===== src/rtl/sevenseg_scan.sv =====
// Multiplexed common-anode 7-segment driver for a packed-BCD value, with
// per-slot anode-off guard window, leading-zero blanking, minus sign and frame-boundary commit.
module sevenseg_scan #(
    parameter int NUM_DIGITS     = 4,
    parameter int SCAN_PERIOD    = 100000,
    parameter int BLANK_CYCLES   = 1000,
    parameter int SEG_ACTIVE_LOW = 1
) (
    input  logic                    clk,
    input  logic                    rst_n,
    input  logic                    load,
    input  logic [4*NUM_DIGITS-1:0] digits_in,
    input  logic                    neg_in,
    input  logic                    blank_lz,
    output logic [NUM_DIGITS-1:0]   an,
    output logic [6:0]              seg,
    output logic                    frame_done
);
    localparam int CW = $clog2(SCAN_PERIOD);
    localparam int IW = $clog2(NUM_DIGITS);
    localparam int DW = 4 * NUM_DIGITS;

    localparam logic [CW-1:0] CNT_LAST  = CW'(SCAN_PERIOD - 1);
    localparam logic [CW-1:0] BLANK_END = CW'(BLANK_CYCLES);
    localparam logic [IW-1:0] IDX_LAST  = IW'(NUM_DIGITS - 1);
    localparam logic [6:0]    SEG_MINUS = 7'h40;

    logic [CW-1:0] cnt;
    logic [IW-1:0] idx;
    logic [DW-1:0] sh_digits, act_digits;
    logic          sh_neg, act_neg;
    logic          sh_blz, act_blz;

    assign frame_done = (cnt == CNT_LAST) && (idx == IDX_LAST);

    // Shadow takes loads at any time; the active copy only moves at the frame boundary.
    always_ff @(posedge clk or negedge rst_n) begin
        if (!rst_n) begin
            cnt        <= '0;
            idx        <= '0;
            sh_digits  <= '0;
            sh_neg     <= 1'b0;
            sh_blz     <= 1'b1;
            act_digits <= '0;
            act_neg    <= 1'b0;
            act_blz    <= 1'b1;
        end else begin
            if (cnt == CNT_LAST) begin
                cnt <= '0;
                idx <= (idx == IDX_LAST) ? '0 : idx + IW'(1);
            end else begin
                cnt <= cnt + CW'(1);
            end
            if (load) begin
                sh_digits <= digits_in;
                sh_neg    <= neg_in;
                sh_blz    <= blank_lz;
            end
            if (frame_done) begin
                act_digits <= load ? digits_in : sh_digits;
                act_neg    <= load ? neg_in    : sh_neg;
                act_blz    <= load ? blank_lz  : sh_blz;
            end
        end
    end

    function automatic logic [6:0] glyph(input logic [3:0] d);
        case (d)
            4'd0:    glyph = 7'h3F;
            4'd1:    glyph = 7'h06;
            4'd2:    glyph = 7'h5B;
            4'd3:    glyph = 7'h4F;
            4'd4:    glyph = 7'h66;
            4'd5:    glyph = 7'h6D;
            4'd6:    glyph = 7'h7D;
            4'd7:    glyph = 7'h07;
            4'd8:    glyph = 7'h7F;
            4'd9:    glyph = 7'h6F;
            default: glyph = 7'h00;
        endcase
    endfunction

    logic [IW-1:0]         msd;
    logic                  nonzero;
    logic [6:0]            seg_hi;
    logic [NUM_DIGITS-1:0] an_hi;
    logic                  lit;

    always_comb begin
        msd     = '0;
        nonzero = 1'b0;
        for (int i = 0; i < NUM_DIGITS; i++) begin
            if (act_digits[4*i +: 4] != 4'd0) begin
                msd     = IW'(i);
                nonzero = 1'b1;
            end
        end

        seg_hi = glyph(act_digits[{idx, 2'b00} +: 4]);
        // With no nonzero digit msd stays 0, so only position 0 survives blanking.
        if (act_blz && (idx > msd))
            seg_hi = 7'h00;
        if (act_neg && nonzero) begin
            if (act_blz && (msd != IDX_LAST)) begin
                if ({1'b0, idx} == ({1'b0, msd} + (IW+1)'(1)))
                    seg_hi = SEG_MINUS;
            end else if (idx == IDX_LAST) begin
                seg_hi = SEG_MINUS;
            end
        end

        lit   = (cnt >= BLANK_END);
        an_hi = '0;
        if (lit)
            an_hi[idx] = 1'b1;
        else
            seg_hi = 7'h00;

        if (SEG_ACTIVE_LOW != 0) begin
            an  = ~an_hi;
            seg = ~seg_hi;
        end else begin
            an  = an_hi;
            seg = seg_hi;
        end
    end
endmodule


===== config.mk =====
export PLATFORM = asap7
export DESIGN_NAME = sevenseg_scan
export DESIGN_NICKNAME = d
export VERILOG_FILES = /design/src/rtl/sevenseg_scan.sv
export SDC_FILE = /design/constraint.sdc
export NUM_CORES = 1
export LEC_CHECK = 0
export BUFFER_PORTS_ARGS = -buffer_cell BUFx2_ASAP7_75t_R
export CORE_ASPECT_RATIO = 0.7
export CORE_MARGIN = 2.5
export CORE_UTILIZATION = 30
export CORNER = BC
export DETAILED_ROUTE_END_ITERATION = 6
export GPL_ROUTABILITY_DRIVEN = 0
export PLACE_DENSITY = 0.6
export SLEW_MARGIN = 10
export SYNTH_ARGS = -nofsm -noshare
export SYNTH_HDL_FRONTEND = slang
export SYNTH_SLANG_ARGS = --single-unit

===== constraint.sdc =====
# times in ps, capacitances in fF
create_clock -name clk -period 220 [get_ports clk]
set_input_delay 0 -clock clk [delete_from_list [all_inputs] [get_ports clk]]
set_output_delay 0 -clock clk [all_outputs]
set_load 1 [all_outputs]

==> results.md <==
- Final slew viol count: 0
- Die extent in x: 19.1 µm
- Clk network pwr share: 34.1%
- Post-Layout Inst Area: 56.0 µm²
- Synth top area cells: DFFASRHQNx1 50%, OA21x2 9.8%, NAND2x1 8.0%, OR3x1 3.8%, AO21x1 2.7%
- P_sw: 158 µW
- Clk sinks: 55
- DRT antenna net count: 0
- Vias: 3174
- RSZ-0062 raised after global routing: yes
- CTS tree: done
- I/O pin total: 33
- Library cells used by synthesis: 29
- # DRC: 0
- Final hold violation count: 0
- Synthesized instance count: 275
- Synth area leader: DFFASRHQNx1
- Data required time of the worst path: 220 ps
- Die area: 283 µm²
- CP Launch Type: flip-flop
- Logic pwr share: 15.4%
- CP Class: flip-flop to primary output
- Avg Vias per Cell: 6.12
- Max Clk Rate: 3.99 GHz
- Cells after DPL: 442
- Reg power frac: 50.4%
- CP Capture Type: primary output
- Max rail drop VDD: 0.00293 V
- First-pass GRT wire length: 1380 µm
- Post-synthesis instance area: 41.6 µm²
- Fin crit share: 114%
- Proportion of layout cells with a drive suffix above 1: 47.9%
- R2r setup slk: -4 ps
- CTS H-tree depth: 2
- Hold Path Class: input pin to flip-flop
- Worst r2r src: cnt[6]$_DFF_PN0_
- Min-Delay Path Depth: 5
- Hold Startpoint: digits_in[9]
- WL final: 872 µm
- Hold Path Sink: sh_digits[9]$_DFF_PN0_
- Largest net degree at the start of global routing: 35
- DR WL/cell: 1.68 µm
- CTS root buf: BUFx4
- Initial core utilization: 31.4%
- Die Ht: 14.9 µm
- GRT Total Usage: 3.66%
- # diodes: 0
- DP HPWL: 650 µm
- Final hold slack: 2.82 ps
- RR Endpoint: cnt[16]$_DFF_PN0_
- Longest Clk Path Bufs: 2
- Int Pwr: 363 µW
- Worst reg2reg path depth: 7
- Clk_skew: 2.55 ps
- Final WS setup: -30.6 ps
- Seq cells post-synth: 55
- Leak: 0.0332 µW
- Commonest non-fill, non-tap cell in the layout: BUFx2
- Commonest non-fill, non-tap cells in the layout: 84 x BUFx2, 55 x DFFASRHQNx1, 55 x TIEHIx1
- Critical path arrival: 251 ps
- Final setup fails: 8
- Vias in the first global route: 2809
- Worst skew pair latency: 44 ps
- DRT Pass-1 Iters: 2
- Max-slew headroom: 72.3%
- Worst Path Max Fanout: 10
- PortBufs: 32
- Layout Cells excl Fill: 519
- Nets: 470
- Layout area overhead: 34.5%
- Status: finished with violations
- Failing checks: setup timing
- Crit path from: idx[0]$_DFFE_PN0P_
- Starting DRC count in detailed routing: 39
- Num CTS Buffers: 5
- Fin crit period: 251 ps
- Syn_area_per_cell: 0.151 µm²
- Sequential area share after synthesis: 50.1%
- Post-synth top area share: 50.1%
- Core area: 133 µm²
- Yosys Warn Count: 1
- Worst slew pin tran: 88.7 ps
- Core Rows: 35
- # Max-Cap Violations: 0
- Sw Ratio: 30.3%
- Cell Pwr Density: 9310 nW/µm²
- Reg clk slew, reported paths: 21 ps
- Placed instance area: 49.7 µm²
- Grt total ovfl: 0
-- cell families (layout without fill, tap and decap cells) --
family / after synthesis / count (layout) / share of synthesized area [%]
buffers and inverters: 33 / 153 / 4.55
other: 1 / 55 / 0.105
XOR/XNOR: 10 / 10 / 3.85
flip-flops: 55 / 55 / 50.1
AO/OA/AOI/OAI: 76 / 76 / 19.4
AND/OR/NAND/NOR: 100 / 100 / 22.1
-- how the worst max path moves through the flow --
stage                     cells after the start  slack (ps)                 to
after floorplan                               7         -16  cnt[16]$_DFF_PN0_
after global placement                        6          12  cnt[16]$_DFF_PN0_
after detailed placement                      6          11  cnt[16]$_DFF_PN0_
after CTS                                     8         -30             seg[4]
after global routing                          8         -38             seg[4]
final                                         7         -31             seg[4]
-- metal layers --
metal  GRT usage (%)  vias up  wire (µm)
M1                 -     1235          -
M2              9.26     1788        399
M3              6.39      128        387
M4              1.49       23         67
M5             0.781        0         17
M6                 0        0          0
M7                 0        -          0
-- critical path, cell delays in order (launching register included) --
cell and delay, ps:
DFFASRHQNx1 52, BUFx3 26, OA211x2 28, OR2x2 22, OA22x2 22, AO211x2 21, OR3x1 20, BUFx3 13
-- per-stage QoR --
stage / worst slack [ps] / total power (µW) / setup TNS [ps] / utilization [%]
6_report: -30.6 / 522 / -199 / 42.2
4_1_cts: -29.8 / 524 / -198 / 41.9
5_1_grt: -38.3 / 541 / -268 / 42.2
3_5_place_dp: 10.6 / 324 / 0 / 37.4
3_3_place_gp: 12.4 / 323 / 0 / 37.4
2_1_floorplan: -15.8 / 305 / -15.8 / -
-- what timing repair did --
item / in CTS / in global routing
resized for setup: 11 / 5
setup endpoints to repair: 12 / 13
pin swaps: 3 / 7
setup buffers: 6 / 3
endpoints found under the hold margin: 56 / 0
hold buffers: 60 / 0
gates cloned: 1 / 1
-- power by group through the flow --
stage | clock (µW) | combinational (µW) | sequential [µW]
after CTS | 180 | 80.4 | 263
after global placement | 0 | 52.2 | 271
after detailed placement | 0 | 52.5 | 271
after global routing | 192 | 85.3 | 264
after floorplan | 0 | 34.1 | 271
final | 178 | 80.6 | 263
-- registers in the layout, summed over array words and instances (netlist names) --
name        flops
cnt            17
act_digits     16
sh_digits      16
idx             2
act_blz         1
act_neg         1
sh_blz          1
sh_neg          1
-- area by class of cell --
type | count | area (µm²)
Fill cell | 680 | 76.7
Sequential cell | 55 | 20.8
Multi-Input combinational cell | 186 | 19.1
Timing Repair Buffer | 128 | 10.2
Tie cell | 55 | 2.41
Tap cell | 70 | 2.04
Inverter | 18 | 0.787
Clock buffer | 6 | 0.583
Clock inverter | 1 | 0.0729
-- synthesized netlist by cell type (all sizes together) --
cell type	count
NOR2	10
AOI21	2
DFFASRHQN	55
OR3	22
BUF	15
INV	18
AND3	7
XNOR2	4
AND4	3
TIEHI	1
OR5	5
AO21	14
OA211	8
OA21	40
OAI21	9
AND5	4
AO211	1
OR4	1
OR2	7
AND2	3
XOR2	6
OA33	1
NAND2	38
OA22	1
Power figures use the tool's default switching activity.
